<file path="src/rtl/axi_lite_rd_arbiter.sv">
// ---------------------------------------------------------------------------
// axi_lite_rd_arbiter
//
// Shares one read-only AXI-lite slave (AR/R channels) between two masters:
//   M0 = IFU instruction fetch, M1 = LSU load.
// Only one transaction is in flight at a time. The winning master's address
// is registered and presented to the slave. The single R beat is then routed
// back to the master that owns the transaction.
//
// Build option:
//   ARB_RR_EN  when defined, ties are resolved round-robin using a 1-bit
//              last-grant register. When undefined, fixed priority applies
//              and M1 (LSU) wins every tie.
//
// Ports:
//   clk, rst_n                     clock; synchronous active-low reset
//   i_m0_araddr / i_m0_arvalid     IFU read address and valid
//   o_m0_arready                   IFU address accepted
//   o_m0_rdata / o_m0_rresp        IFU read data and response
//   o_m0_rvalid / i_m0_rready      IFU read data valid and ready
//   i_m1_* / o_m1_*                same set, for the LSU
//   o_s_araddr / o_s_arvalid       registered slave address and valid
//   i_s_arready                    slave address ready
//   i_s_rdata / i_s_rresp          slave read data and response
//   i_s_rvalid / o_s_rready        slave read valid and ready
// ---------------------------------------------------------------------------
// state   | meaning
// --------+------------------------------------------------------------------
// ST_IDLE | no transaction; arbitrate between the masters and accept a winner
// ST_AR   | registered address presented to the slave, waiting for arready
// ST_R    | waiting for the slave's R beat, which is passed to the owner
// ---------------------------------------------------------------------------
module axi_lite_rd_arbiter #(
   parameter int ADDR_W = 32,
   parameter int DATA_W = 64
) (
   input  logic              clk,
   input  logic              rst_n,
   // M0 (IFU)
   input  logic [ADDR_W-1:0] i_m0_araddr,
   input  logic              i_m0_arvalid,
   output logic              o_m0_arready,
   output logic [DATA_W-1:0] o_m0_rdata,
   output logic [1:0]        o_m0_rresp,
   output logic              o_m0_rvalid,
   input  logic              i_m0_rready,
   // M1 (LSU)
   input  logic [ADDR_W-1:0] i_m1_araddr,
   input  logic              i_m1_arvalid,
   output logic              o_m1_arready,
   output logic [DATA_W-1:0] o_m1_rdata,
   output logic [1:0]        o_m1_rresp,
   output logic              o_m1_rvalid,
   input  logic              i_m1_rready,
   // shared slave
   output logic [ADDR_W-1:0] o_s_araddr,
   output logic              o_s_arvalid,
   input  logic              i_s_arready,
   input  logic [DATA_W-1:0] i_s_rdata,
   input  logic [1:0]        i_s_rresp,
   input  logic              i_s_rvalid,
   output logic              o_s_rready
);

   typedef enum logic [1:0] {
      ST_IDLE = 2'd0,
      ST_AR   = 2'd1,
      ST_R    = 2'd2
   } state_t;

   state_t            r_state;
   state_t            w_state_nxt;
   logic              r_own;
   logic              w_own_nxt;
   logic [ADDR_W-1:0] r_s_araddr;
   logic [ADDR_W-1:0] w_s_araddr_nxt;
   logic              r_s_arvalid;
   logic              w_s_arvalid_nxt;

   logic              w_gnt0;
   logic              w_gnt1;
   logic              w_grant;
   logic              w_own_rready;
   logic              w_in_r;

   // -----------------------------------------------------------------------
   // Arbitration. The grant is only acted on in ST_IDLE. arready follows the
   // grant directly, so the winner's handshake completes in the same cycle.
   // -----------------------------------------------------------------------
`ifdef ARB_RR_EN
   logic r_last;

   // On a tie, the master that was not granted last wins.
   // A lone requester always wins.
   always_comb begin
      w_gnt1 = i_m1_arvalid & (~i_m0_arvalid | ~r_last);
      w_gnt0 = i_m0_arvalid & ~w_gnt1;
   end

   // last only moves on an accepted address in ST_IDLE.
   always_ff @(posedge clk) begin
      if (!rst_n) begin
         r_last <= 1'b0;
      end else if ((r_state == ST_IDLE) && w_grant) begin
         r_last <= w_gnt1;
      end
   end
`else
   always_comb begin
      w_gnt1 = i_m1_arvalid;
      w_gnt0 = i_m0_arvalid & ~i_m1_arvalid;
   end
`endif

   assign w_grant      = w_gnt0 | w_gnt1;
   assign w_own_rready = r_own ? i_m1_rready : i_m0_rready;
   assign w_in_r       = (r_state == ST_R);

   // -----------------------------------------------------------------------
   // FSM state register
   // -----------------------------------------------------------------------
   always_ff @(posedge clk) begin
      if (!rst_n) begin
         r_state     <= ST_IDLE;
         r_own       <= 1'b0;
         r_s_araddr  <= '0;
         r_s_arvalid <= 1'b0;
      end else begin
         r_state     <= w_state_nxt;
         r_own       <= w_own_nxt;
         r_s_araddr  <= w_s_araddr_nxt;
         r_s_arvalid <= w_s_arvalid_nxt;
      end
   end

   // -----------------------------------------------------------------------
   // FSM next state
   // -----------------------------------------------------------------------
   always_comb begin
      w_state_nxt     = r_state;
      w_own_nxt       = r_own;
      w_s_araddr_nxt  = r_s_araddr;
      w_s_arvalid_nxt = r_s_arvalid;

      case (r_state)
         ST_IDLE: begin
            if (w_grant) begin
               w_own_nxt       = w_gnt1;
               w_s_araddr_nxt  = w_gnt1 ? i_m1_araddr : i_m0_araddr;
               w_s_arvalid_nxt = 1'b1;
               w_state_nxt     = ST_AR;
            end
         end
         ST_AR: begin
            // r_s_arvalid is 1 throughout this state, so only arready matters.
            if (i_s_arready) begin
               w_s_arvalid_nxt = 1'b0;
               w_state_nxt     = ST_R;
            end
         end
         ST_R: begin
            if (i_s_rvalid && w_own_rready) begin
               w_state_nxt = ST_IDLE;
            end
         end
         default: begin
            w_state_nxt     = ST_IDLE;
            w_s_arvalid_nxt = 1'b0;
         end
      endcase
   end

   // -----------------------------------------------------------------------
   // Outputs. The AR side to the slave is registered. The R path is a
   // combinational passthrough, gated by state and owner.
   // -----------------------------------------------------------------------
   always_comb begin
      o_m0_arready = 1'b0;
      o_m1_arready = 1'b0;
      o_m0_rvalid  = 1'b0;
      o_m1_rvalid  = 1'b0;
      o_m0_rdata   = '0;
      o_m1_rdata   = '0;
      o_m0_rresp   = 2'b00;
      o_m1_rresp   = 2'b00;
      o_s_rready   = 1'b0;

      if (r_state == ST_IDLE) begin
         o_m0_arready = w_gnt0;
         o_m1_arready = w_gnt1;
      end

      if (w_in_r) begin
         o_s_rready = w_own_rready;
         if (r_own) begin
            o_m1_rvalid = i_s_rvalid;
            o_m1_rdata  = i_s_rdata;
            o_m1_rresp  = i_s_rresp;
         end else begin
            o_m0_rvalid = i_s_rvalid;
            o_m0_rdata  = i_s_rdata;
            o_m0_rresp  = i_s_rresp;
         end
      end
   end

   assign o_s_araddr  = r_s_araddr;
   assign o_s_arvalid = r_s_arvalid;

endmodule
</file>
<file path="config.mk">
export PLATFORM = asap7
export DESIGN_NAME = axi_lite_rd_arbiter
export DESIGN_NICKNAME = d
export VERILOG_FILES = /design/src/rtl/axi_lite_rd_arbiter.sv
export SDC_FILE = /design/constraint.sdc
export NUM_CORES = 1
export LEC_CHECK = 0
export ABC_AREA = 0
export BUFFER_PORTS_ARGS = -buffer_cell BUFx2_ASAP7_75t_R
export CAP_MARGIN = 20
export CELL_PAD_IN_SITES_DETAIL_PLACEMENT = 0
export CELL_PAD_IN_SITES_GLOBAL_PLACEMENT = 2
export CORE_UTILIZATION = 21
export CORNER = BC
export CTS_BUF_LIST = BUFx4_ASAP7_75t_R
export DETAILED_ROUTE_END_ITERATION = 8
export PLACE_DENSITY_LB_ADDON = 0.25
export SETUP_SLACK_MARGIN = 15.0
export SLEW_MARGIN = 5
export SYNTH_ARGS = -nofsm -noshare
export SYNTH_HDL_FRONTEND = slang
export SYNTH_SLANG_ARGS = --single-unit
</file>
<file path="constraint.sdc">
# times in ps, capacitances in fF
create_clock -name clk -period 430 [get_ports clk]
set_input_delay 86 -clock clk [delete_from_list [all_inputs] [get_ports clk]]
set_output_delay 86 -clock clk [all_outputs]
set_load 10 [all_outputs]
</file>
---- Word-level counts from Yosys, hierarchy flattened ----
Index checks and enable logic that the tools add are counted.
word-level totals
  word-level logic and storage cells ...... 42
  input port bits ......................... 138
  bits in registers ....................... 36
cells by class
  bitwise operators ....................... 4
  multiplexer cells ....................... 24
  reductions and logical operators ........ 5
  equality and inequality tests ........... 5
operators by type and width
  operator                                              number
  two-way mux 64 bit                                    4
  two-way mux 32 bit                                    1
  two-way mux 2 bit                                     7
  two-way mux 1 bit                                     10
  case mux 2 bit (3 select lines)                       1
  AND reduction 3 bit                                   2
  != test 2 bit (second input constant)                 2
  case mux 1 bit (3 select lines)                       1
  equality test 2 x 1 -> 1 bit (second input constant)  1
  equality test 2 bit (second input constant)           1
  zero test 2 bit                                       1
  != test 2 x 1 -> 1 bit (second input constant)        1
  NOT 1 bit                                             2
  AND reduction 2 bit                                   1
  bitwise AND 1 bit                                     1
  logical AND 1 bit                                     1
  OR 1 bit                                              1

---- Logic depth before layout (Yosys ltp) ----
Gate-level depths: netlist of run 1.
  depth after elaboration ................. 5
  depth in mapped cells ................... 7
  gate-level depth less buffers ........... 4

---- Worst setup path before layout of run 1 ----
OpenSTA, ideal clock, no wires.
  path kind ............................... register -> output
  start point ............................. reg r_state[1]
  end point ............................... out o_m0_rdata[14]
  buffers on the path ..................... 2
  cell stages (with the launch flop) ...... 6
  data required time ...................... 344.0 ps
  arrival time ............................ 170.4 ps
  path slack .............................. 173.6 ps
  cell sequence ........................... DFFHQNx1 > INVx1 > AND2x2 > BUFx3 > BUFx2 > AND3x1
on the way
  cells in the longest elaborated chain, start to end .. 2
ends and longest elaborated chain
  what                    RTL line  text
  from (decl)             71        state_t r_state;
  from (signal assigned)  129       r_state <= w_state_nxt;
  equality test 2 bit     117       assign w_in_r = (r_state == ST_R);
  two-way mux 64 bit      193       if (w_in_r) begin
  to (decl)               43        output logic [DATA_W-1:0] o_m0_rdata,
Every way passes these cells.

---- Worst setup path in the final report of run 1 ----
  start point ............................. reg r_own
  end point ............................... out o_s_rready
on the way
  cells in the longest elaborated chain, start to end .. 2
ends and longest elaborated chain
  what                    RTL line  text
  from (decl)             73        logic r_own;
  from (signal assigned)  130       r_own <= w_own_nxt;
  two-way mux 1 bit       116       assign w_own_rready = r_own ? i_m1_rready : i_m0_rready;
  two-way mux 1 bit       193
  to (decl)               62        output logic o_s_rready
Every way passes these cells.

==> out/qor.yml, run 1 <==
grt_pass1_vias: 4543
nNetsFinal: 816
cts_made_buffers: 5
syn_nets: 540
grt_pass1_wl_um: 2480
grt_setup_unrepaired: "false"
setup-tns-final_ps: 0
cts-root-buf: "BUFx4"
rows: 51
drtIter0Drc: 80
routedWlPerCell_um: 2.13
cts_tree: "done"
hpwl_um: 1380
synth_cell_types: 16
placed_cells: 773
drt_pass1_iterations: 3
crit_fanout: 69
start_kind: "flip-flop"
cts_buffer_depth: 2
status: "complete, no violations"
remaining_drc_errors: 0
vias_per_cell: 6.15
fin_crit_sh_pct: 79.1
clock_skew_ps: 1.71
instances_no_fill: 781
crit_path_start: "r_own"
fin_crit_ps: 340
r2r_start: "r_state[0]"
max_slew_margin_pct: 49.1
die_h_um: 16.1
grt_max_degree: 80
ys_warn_count: 1
post_cts.repair.setup_buffers: 0
diodes: 0
end_kind: "output port"
clock_latency_ps: 42
core_um2: 193
cts.sinks: 36
cp.required_ps: 344
place.port_buffers: 307
grt_usage_pct: 7.44
yosysSeqAreaShare_pct: 25.2
synth_seq_cells: 36
cts.htree.levels: 2
p_per_area_nw_per_um2: 7630
drive_gt1_share_pct: 58.2
final-hold-violation-count: 0
max_cap_violations: 0
cp.arrival_ps: 254
clk_pin_slew_ps: 17
postCtsHoldBufs: 0
die_x_um: 16.1
design.die.area_um2: 258
syn_area_um2: 41.6
avgSynthCellArea_um2: 0.104
p_leak_nw: 42.3
fmax_mhz: 2940
worst_pin_slew_ps: 163
via_count: 4804
worstSetupPathType: "flip-flop to output port"
routabilityCongestion: 0.582
vdd_drop_max_uv: 1650
io-pin-count: 308
cts_resized: 0
grt_overflow: 0
final-setup-viol-count: 0
finalPower_w: 0.000495
final_common_cell: "BUFx2"
syn-instance-count: 402
initial_core_util_pct: 21.5
postRouteAntennaNets: 0
worstHoldStart: "o_s_arvalid"
area_growth_syn_to_layout_pct: 55.7
finalWirelength_um: 1660
final_max_slew_viol_count: 0
hp-class: "flip-flop to flip-flop"
final_cell_mix: "BUFx2 (307), AND3x1 (137), INVx1 (38), AND2x2 (36), DFFHQNx1 (36)"
[through the flow]
step                      setup WS [ps]  utilization, %  hold WS, ps  instance area, um^2
after floorplan                     174               -         47.2                 41.6
after global placement              128            33.1         49.0                 64.0
after detailed placement            128            33.1         48.8                 64.0
after CTS                           103            33.5         49.0                 64.8
after global routing               94.8            33.5         50.8                 64.8
final                              89.9            33.5         48.8                 64.8
[where the power goes]
part	internal [W]	switching (W)
Combinational	0.0000914	0.000164
Sequential	0.000148	0.0000117
Clock	0.0000317	0.0000479
Total	0.000271	0.000223
[registers in the layout, indices dropped and copies added, names as in the netlist]
name,flops
o_s_araddr,32
r_own,1
r_state,2
o_s_arvalid,1
[per-layer routing]
layer  up-vias  wire length [um]  track usage [%]
M1        1916                 -                -
M2        2314               554             14.0
M3         391               691             13.8
M4         183               241             4.88
M5           0               175             4.08
M6           0                 0                0
M7           -                 0                0
[critical path, cell delays in order, from the launching register on]
cell	delay, ps
DFFHQNx1	39
BUFx3	39
AND2x2	40
AO21x1	19
AND2x2	16
BUFx2	25
[Yosys cell counts]
cell      count  area, um^2
BUFx12f       1       0.262
DFFHQNx1     36        10.5
BUFx3         5       0.437
OA21x2        3       0.306
AND3x1      137        12.0
NAND2x1      33        2.89
AO21x1       34        2.97
BUFx2        38        2.77
AND4x1        1       0.102
OA211x2      32        3.73
AOI21x1       1       0.117
AND2x2       36        3.15
OR3x1         2       0.175
INVx1        38        1.66
NOR2x1        3       0.262
BUFx6f        2       0.292
[worst paths after layout]
| path | endpoint | slack [ps] | cells past startpoint |
|---|---|---|---|
| setup / recovery | o_s_rready | 90 | 5 |
| setup reg to reg | o_s_araddr[10] | 221 | 5 |
| hold reg to reg | o_s_arvalid | 49 | 2 |
| hold / removal | o_s_arvalid | 49 | 2 |
[logic make-up after synthesis]
group                  synth area share, %
AO/OA/AOI/OAI                         17.1
flip-flops                            25.2
AND/OR/NAND/NOR                       44.6
buffers and inverters                 13.0
[final cells by class]
class                      instances  area [um^2]
fill                            1047          129
clock buffer                       5        0.510
timing repair buffer             315         23.2
multi-input combinational        282         25.7
clock inverter                     3        0.233
tap                              102         2.97
sequential                        36         10.5
inverter                          38         1.66
(Power assumes the default switching activity.)
==> run 2, diff against run 1 <==
--- a/config.mk
+++ b/config.mk
@@ -10,7 +10,7 @@
 export CAP_MARGIN = 20
 export CELL_PAD_IN_SITES_DETAIL_PLACEMENT = 0
 export CELL_PAD_IN_SITES_GLOBAL_PLACEMENT = 2
-export CORE_UTILIZATION = 21
+export CORE_UTILIZATION = 18
 export CORNER = BC
 export CTS_BUF_LIST = BUFx4_ASAP7_75t_R
 export DETAILED_ROUTE_END_ITERATION = 8
==> constraint.sdc (replaced) <==
# times in ps, capacitances in fF
create_clock -name clk -period 310 [get_ports clk]
set_input_delay 62 -clock clk [delete_from_list [all_inputs] [get_ports clk]]
set_output_delay 62 -clock clk [all_outputs]
set_load 10 [all_outputs]
==> run 2 against run 1 <==
Net effect:
- via count shrank 1.2%
- core utilization shrank 5.0 points
- combinational power grew 39%
- critical path depth is the same
- clock skew grew 0.81 ps
- routed wire length shrank 3.8%
- setup slack lost 76 ps
- non-clock buffer count grew 2
- worst hold slack lost 9.3 ps
- critical endpoint unchanged
==> out/qor.yml, run 2 (synthesis gave the netlist of run 1 again) <==
cts.htree.levels: 2
post_cts.repair.setup_buffers: 0
crit_fanout: 72
drtIter0Drc: 60
finalWirelength_um: 1600
fin_crit_sh_pct: 95.4
final_common_cell: "BUFx2"
clk_pin_slew_ps: 18
worstHoldStart: "i_s_arready"
place.port_buffers: 307
reg2reg_to: "o_s_araddr[4]"
routabilityCongestion: 0.545
max_cap_violations: 0
hold_depth: 3
min_to: "r_state[0]"
reg2reg_depth: 5
dpl_cell_area_um2: 64.6
multiInputGateArea_um2: 25.8
stdcell_area_um2: 65.4
postCtsHoldBufs: 0
diodes: 0
grt_pass1_vias: 4471
cts_buffer_depth: 2
initial_core_util_pct: 18.1
fmax_mhz: 3380
p_per_area_nw_per_um2: 10500
cts.sinks: 36
cts_tree: "done"
final_max_slew_viol_count: 0
rows: 56
placed_cells: 785
nFillCells: 1198
largest_reg_flops: 32
cts-root-buf: "BUFx4"
status: "complete, no violations"
drive_gt1_share_pct: 58.4
end_kind: "output port"
postRouteAntennaNets: 0
vdd_drop_max_uv: 2330
die_h_um: 17.2
grt_max_degree: 73
regArea_um2: 10.5
final-hold-violation-count: 0
routedWlPerCell_um: 2.02
nNetsFinal: 818
drt_pass1_iterations: 4
start_kind: "flip-flop"
r2r_start: "r_state[1]"
regToRegSetupSlack_ps: 126
cts_resized: 0
fin_crit_ps: 296
p_leak_nw: 42.7
grt_pass1_wl_um: 2390
worstSetupPathType: "flip-flop to output port"
via_count: 4748
grt_usage_pct: 6.21
utilization_pct: 28.5
cp.arrival_ps: 234
max_slew_margin_pct: 71.0
io-pin-count: 308
final_cell_mix: "BUFx2 (307), AND3x1 (137), INVx1 (37), DFFHQNx1 (36), AND2x2 (35)"
vias_per_cell: 5.99
die_x_um: 17.2
core_um2: 229
final-setup-viol-count: 0
hpwl_um: 1330
cts_made_buffers: 5
cp.required_ps: 248
remaining_drc_errors: 0
worst_pin_slew_ps: 92.9
setup-tns-final_ps: 0
instances_no_fill: 793
design.die.area_um2: 296
clock_latency_ps: 42
area_growth_syn_to_layout_pct: 57.1
hp-class: "primary input to flip-flop"
grt_overflow: 0
grt_setup_unrepaired: "false"
clock_skew_ps: 2.52
run 2: cell type report:
cell class | instances | share of cell area (%)
clock buffer | 6 | 0.937
clock inverter | 2 | 0.201
inverter | 38 | 2.56
multi-input combinational | 282 | 39.4
sequential | 36 | 16.1
tap | 112 | 5.00
timing repair buffer | 317 | 35.8
run 2: critical path, cell delays in order (launching register included):
cell and delay, ps:
DFFHQNx1 46, INVx1 18, AND2x2 23, BUFx6f 24, AND2x4 30, BUFx2 25
run 2: worst max path at each step:
| stage | startpoint | end | slack (ps) | depth (start not counted) |
|---|---|---|---|---|
| 3_3_place_gp | r_state[1] | o_m1_rdata[33] | 78 | 5 |
| 5_1_grt | r_state[1] | o_m1_rdata[26] | 16 | 5 |
| 4_1_cts | r_state[1] | o_m1_rdata[27] | 26 | 5 |
| 3_5_place_dp | r_state[1] | o_m1_rdata[27] | 75 | 5 |
| 2_1_floorplan | r_state[1] | o_m0_rdata[14] | 78 | 5 |
| 6_report | r_state[1] | o_s_rready | 14 | 5 |
run 2: metrics by stage:
| stage | hold slack, ps | power [W] | worst slack [ps] |
|---|---|---|---|
| after floorplan | 47.2 | 0.000499 | 77.6 |
| after detailed placement | 49.9 | 0.000585 | 75.3 |
| after global placement | 48.8 | 0.000585 | 77.7 |
| after CTS | 37.5 | 0.000695 | 26.3 |
| final | 39.5 | 0.000688 | 14.4 |
| after global routing | 37.4 | 0.000712 | 15.5 |
run 2: power breakdown:
group,switching (W),total [W],internal (W),leakage (nW)
clock,0.0000618,0.000111,0.0000489,0.538
sequential,0.0000162,0.000222,0.000206,5.77
combinational,0.000227,0.000355,0.000128,36.4
run 2: per-layer routing:
metal	wire, um	up-vias	track usage [%]	share of wire, %
M1	-	1920	-	-
M2	559	2254	12.3	35
M3	624	414	10.5	39
M4	260	160	4.66	16
M5	157	0	3.56	9.8
M6	0	0	0	0
M7	0	-	0	0
==> run 3, diff against run 2 <==
==> constraint.sdc (replaced) <==
# times in ps, capacitances in fF
create_clock -name clk -period 250 [get_ports clk]
set_input_delay 50 -clock clk [delete_from_list [all_inputs] [get_ports clk]]
set_output_delay 50 -clock clk [all_outputs]
set_load 10 [all_outputs]
==> run 3 against run 2 <==
Net effect:
- die area stayed put
- critical path depth down 1
- sequential share of layout area is 2.6 points lower
- via count increased by 3.2%
- clock skew is 1.1 ps lower
- sequential power increased by 25%
- final cell count increased by 2.5%
- non-clock buffer count up 18
- routed wire length is 9.4% higher
- worst hold slack lost 8.5 ps
- register-to-register slack got worse by 80 ps
- global-route usage is 0.26 points higher
- largest power group unchanged
- highest routed layer unchanged
==> out/qor.yml, run 3 (synthesis gave the netlist of run 1 again) <==
cts-root-buf: "BUFx4"
cts.sinks: 36
drive_gt1_share_pct: 60.1
final-hold-violation-count: 0
p_per_area_nw_per_um2: 11600
place.port_buffers: 307
start_kind: "flip-flop"
hp-class: "primary input to flip-flop"
p_leak_nw: 64.2
cp.required_ps: 200
setup-tns-final_ps: 0
critical_path_buf_inv_count: 3
worst_pin_slew_ps: 86.6
regArea_um2: 10.5
grt_pass1_wl_um: 2480
dpl_cell_area_um2: 65.0
grt_max_degree: 37
routabilityCongestion: 0.535
die_x_um: 17.2
largest_reg_flops: 32
status: "complete, no violations"
clk_pin_slew_ps: 16
worstSetupPathType: "flip-flop to output port"
remaining_drc_errors: 0
die_h_um: 17.2
end_kind: "output port"
swShare_pct: 42.8
grt_setup_unrepaired: "true"
p_switching_w: 0.000390
stdcell_area_um2: 78.3
nFillCells: 1172
pwr-share-clk_pct: 14.6
critPathTopFamily: "flip-flops"
dr_wl_m3_um: 745
grt_pass1_vias: 4606
internal_power_w: 0.000521
postRouteAntennaNets: 0
drtIter0Drc: 40
combPwrFrac_pct: 55.1
grt_overflow: 0
final_max_slew_viol_count: 0
fmax_mhz: 4260
max_slew_margin_pct: 72.9
hpwl_um: 1340
nNetsFinal: 839
cts_buffer_depth: 2
clock_latency_ps: 41
grt_usage_pct: 6.47
clock_skew_ps: 1.40
final-setup-viol-count: 0
drt_pass1_iterations: 3
cts.htree.levels: 2
m4_length_um: 219
routedWlPerCell_um: 2.15
fin_crit_ps: 235
final_common_cell: "BUFx2"
cts_made_buffers: 5
max_cap_violations: 0
finalWirelength_um: 1750
via_count: 4899
cpPeakStageDelay_ps: 54
diodes: 0
cp_slowest_cell: "DFFHQNx2"
wl_m2_um: 634
multiInputGateArea_um2: 26.2
crit_chain: "INVx3 -> BUFx12f -> AND3x1 -> BUFx6f"
vias_per_cell: 6.03
io-pin-count: 308
design.die.area_um2: 296
dp_slack_ps: 21.4
final_cell_mix: "BUFx2 (172), AND3x1 (137), BUFx6f (115), INVx1 (36), AND2x2 (35)"
fin_crit_sh_pct: 94.0
rows: 56
initial_core_util_pct: 18.1
cts_tree: "done"
cp.arrival_ps: 185
core_um2: 229
crit_fanout: 36
area_growth_syn_to_layout_pct: 88.2
vdd_drop_max_uv: 2050
worst_slack_ps: 15.1
finalPower_w: 0.000911
seq_power_share_pct: 30.4
==> run 3: changes by cell type in the layout (fill, tap and decap cells not counted) <==
cell / previous run / this run
BUFx3: 7 / 13
BUFx10: 0 / 1
AND2x4: 1 / 3
BUFx4f: 0 / 25
INVx1: 37 / 36
BUFx12f: 0 / 9
AND2x6: 0 / 1
DFFHQNx2: 0 / 2
BUFx6f: 3 / 115
DFFHQNx1: 36 / 34
BUFx2: 307 / 172
==> run 3: power groups by stage <==
stage / sequential, W / combinational (W) / clock (W)
after floorplan: 0.000281 / 0.000338 / 0
after global placement: 0.000283 / 0.000446 / 0
after detailed placement: 0.000283 / 0.000446 / 0
after CTS: 0.000276 / 0.000468 / 0.000138
after global routing: 0.000278 / 0.000520 / 0.000144
final: 0.000277 / 0.000502 / 0.000133
==> run 3: cell type report <==
| cell class | count | area share (%) |
|---|---|---|
| clock buffer | 6 | 0.782 |
| multi-input combinational | 285 | 33.5 |
| clock inverter | 1 | 0.0745 |
| inverter | 38 | 2.18 |
| timing repair buffer | 335 | 45.9 |
| sequential | 36 | 13.4 |
| tap | 112 | 4.17 |
==> run 3: per-layer routing <==
metal | global-route usage (%) | share of wire (%) | vias up
M5 | 3.42 | 8.7 | 0
M1 | - | - | 1964
M2 | 13.0 | 36 | 2373
M4 | 4.16 | 13 | 158
M3 | 11.5 | 43 | 404
M7 | 0 | 0 | -
M6 | 0 | 0 | 0
==> run 3: worst register-to-register path: stages, from the launching register on <==
cell      delay, ps
DFFHQNx2         50
BUFx3            21
INVx1            11
OR3x2            42
BUFx6f           28
NAND2x1          25
OA211x2          20
==> run 3: path summary, 6_finish.rpt <==
kind,start,to,slack [ps],cells after the start
max,r_own,o_m1_rdata[60],15,4
min,i_s_arready,r_state[0],31,3
max reg2reg,r_state[0],o_s_araddr[14],45,6
min reg2reg,o_s_arvalid,o_s_arvalid,49,2
==> run 3: metrics by stage <==
stage / cells / util (%) / hold WS, ps
finish: 813 / 34.1 / 31.0
floorplan: 402 / - / 47.2
global route: 813 / 34.1 / 29.9
CTS: 801 / 30.1 / 30.0
global placement: 787 / 28.3 / 49.3
detailed placement: 787 / 28.3 / 49.7
==> run 3: what timing repair did <==
action	4_1_cts	5_1_grt
setup buffers	4	2
setup endpoints to repair	135	135
cloned	3	10
hold endpoints to repair	0	0
pin swaps	0	3
gates resized for setup	151	267
hold buffers	0	0
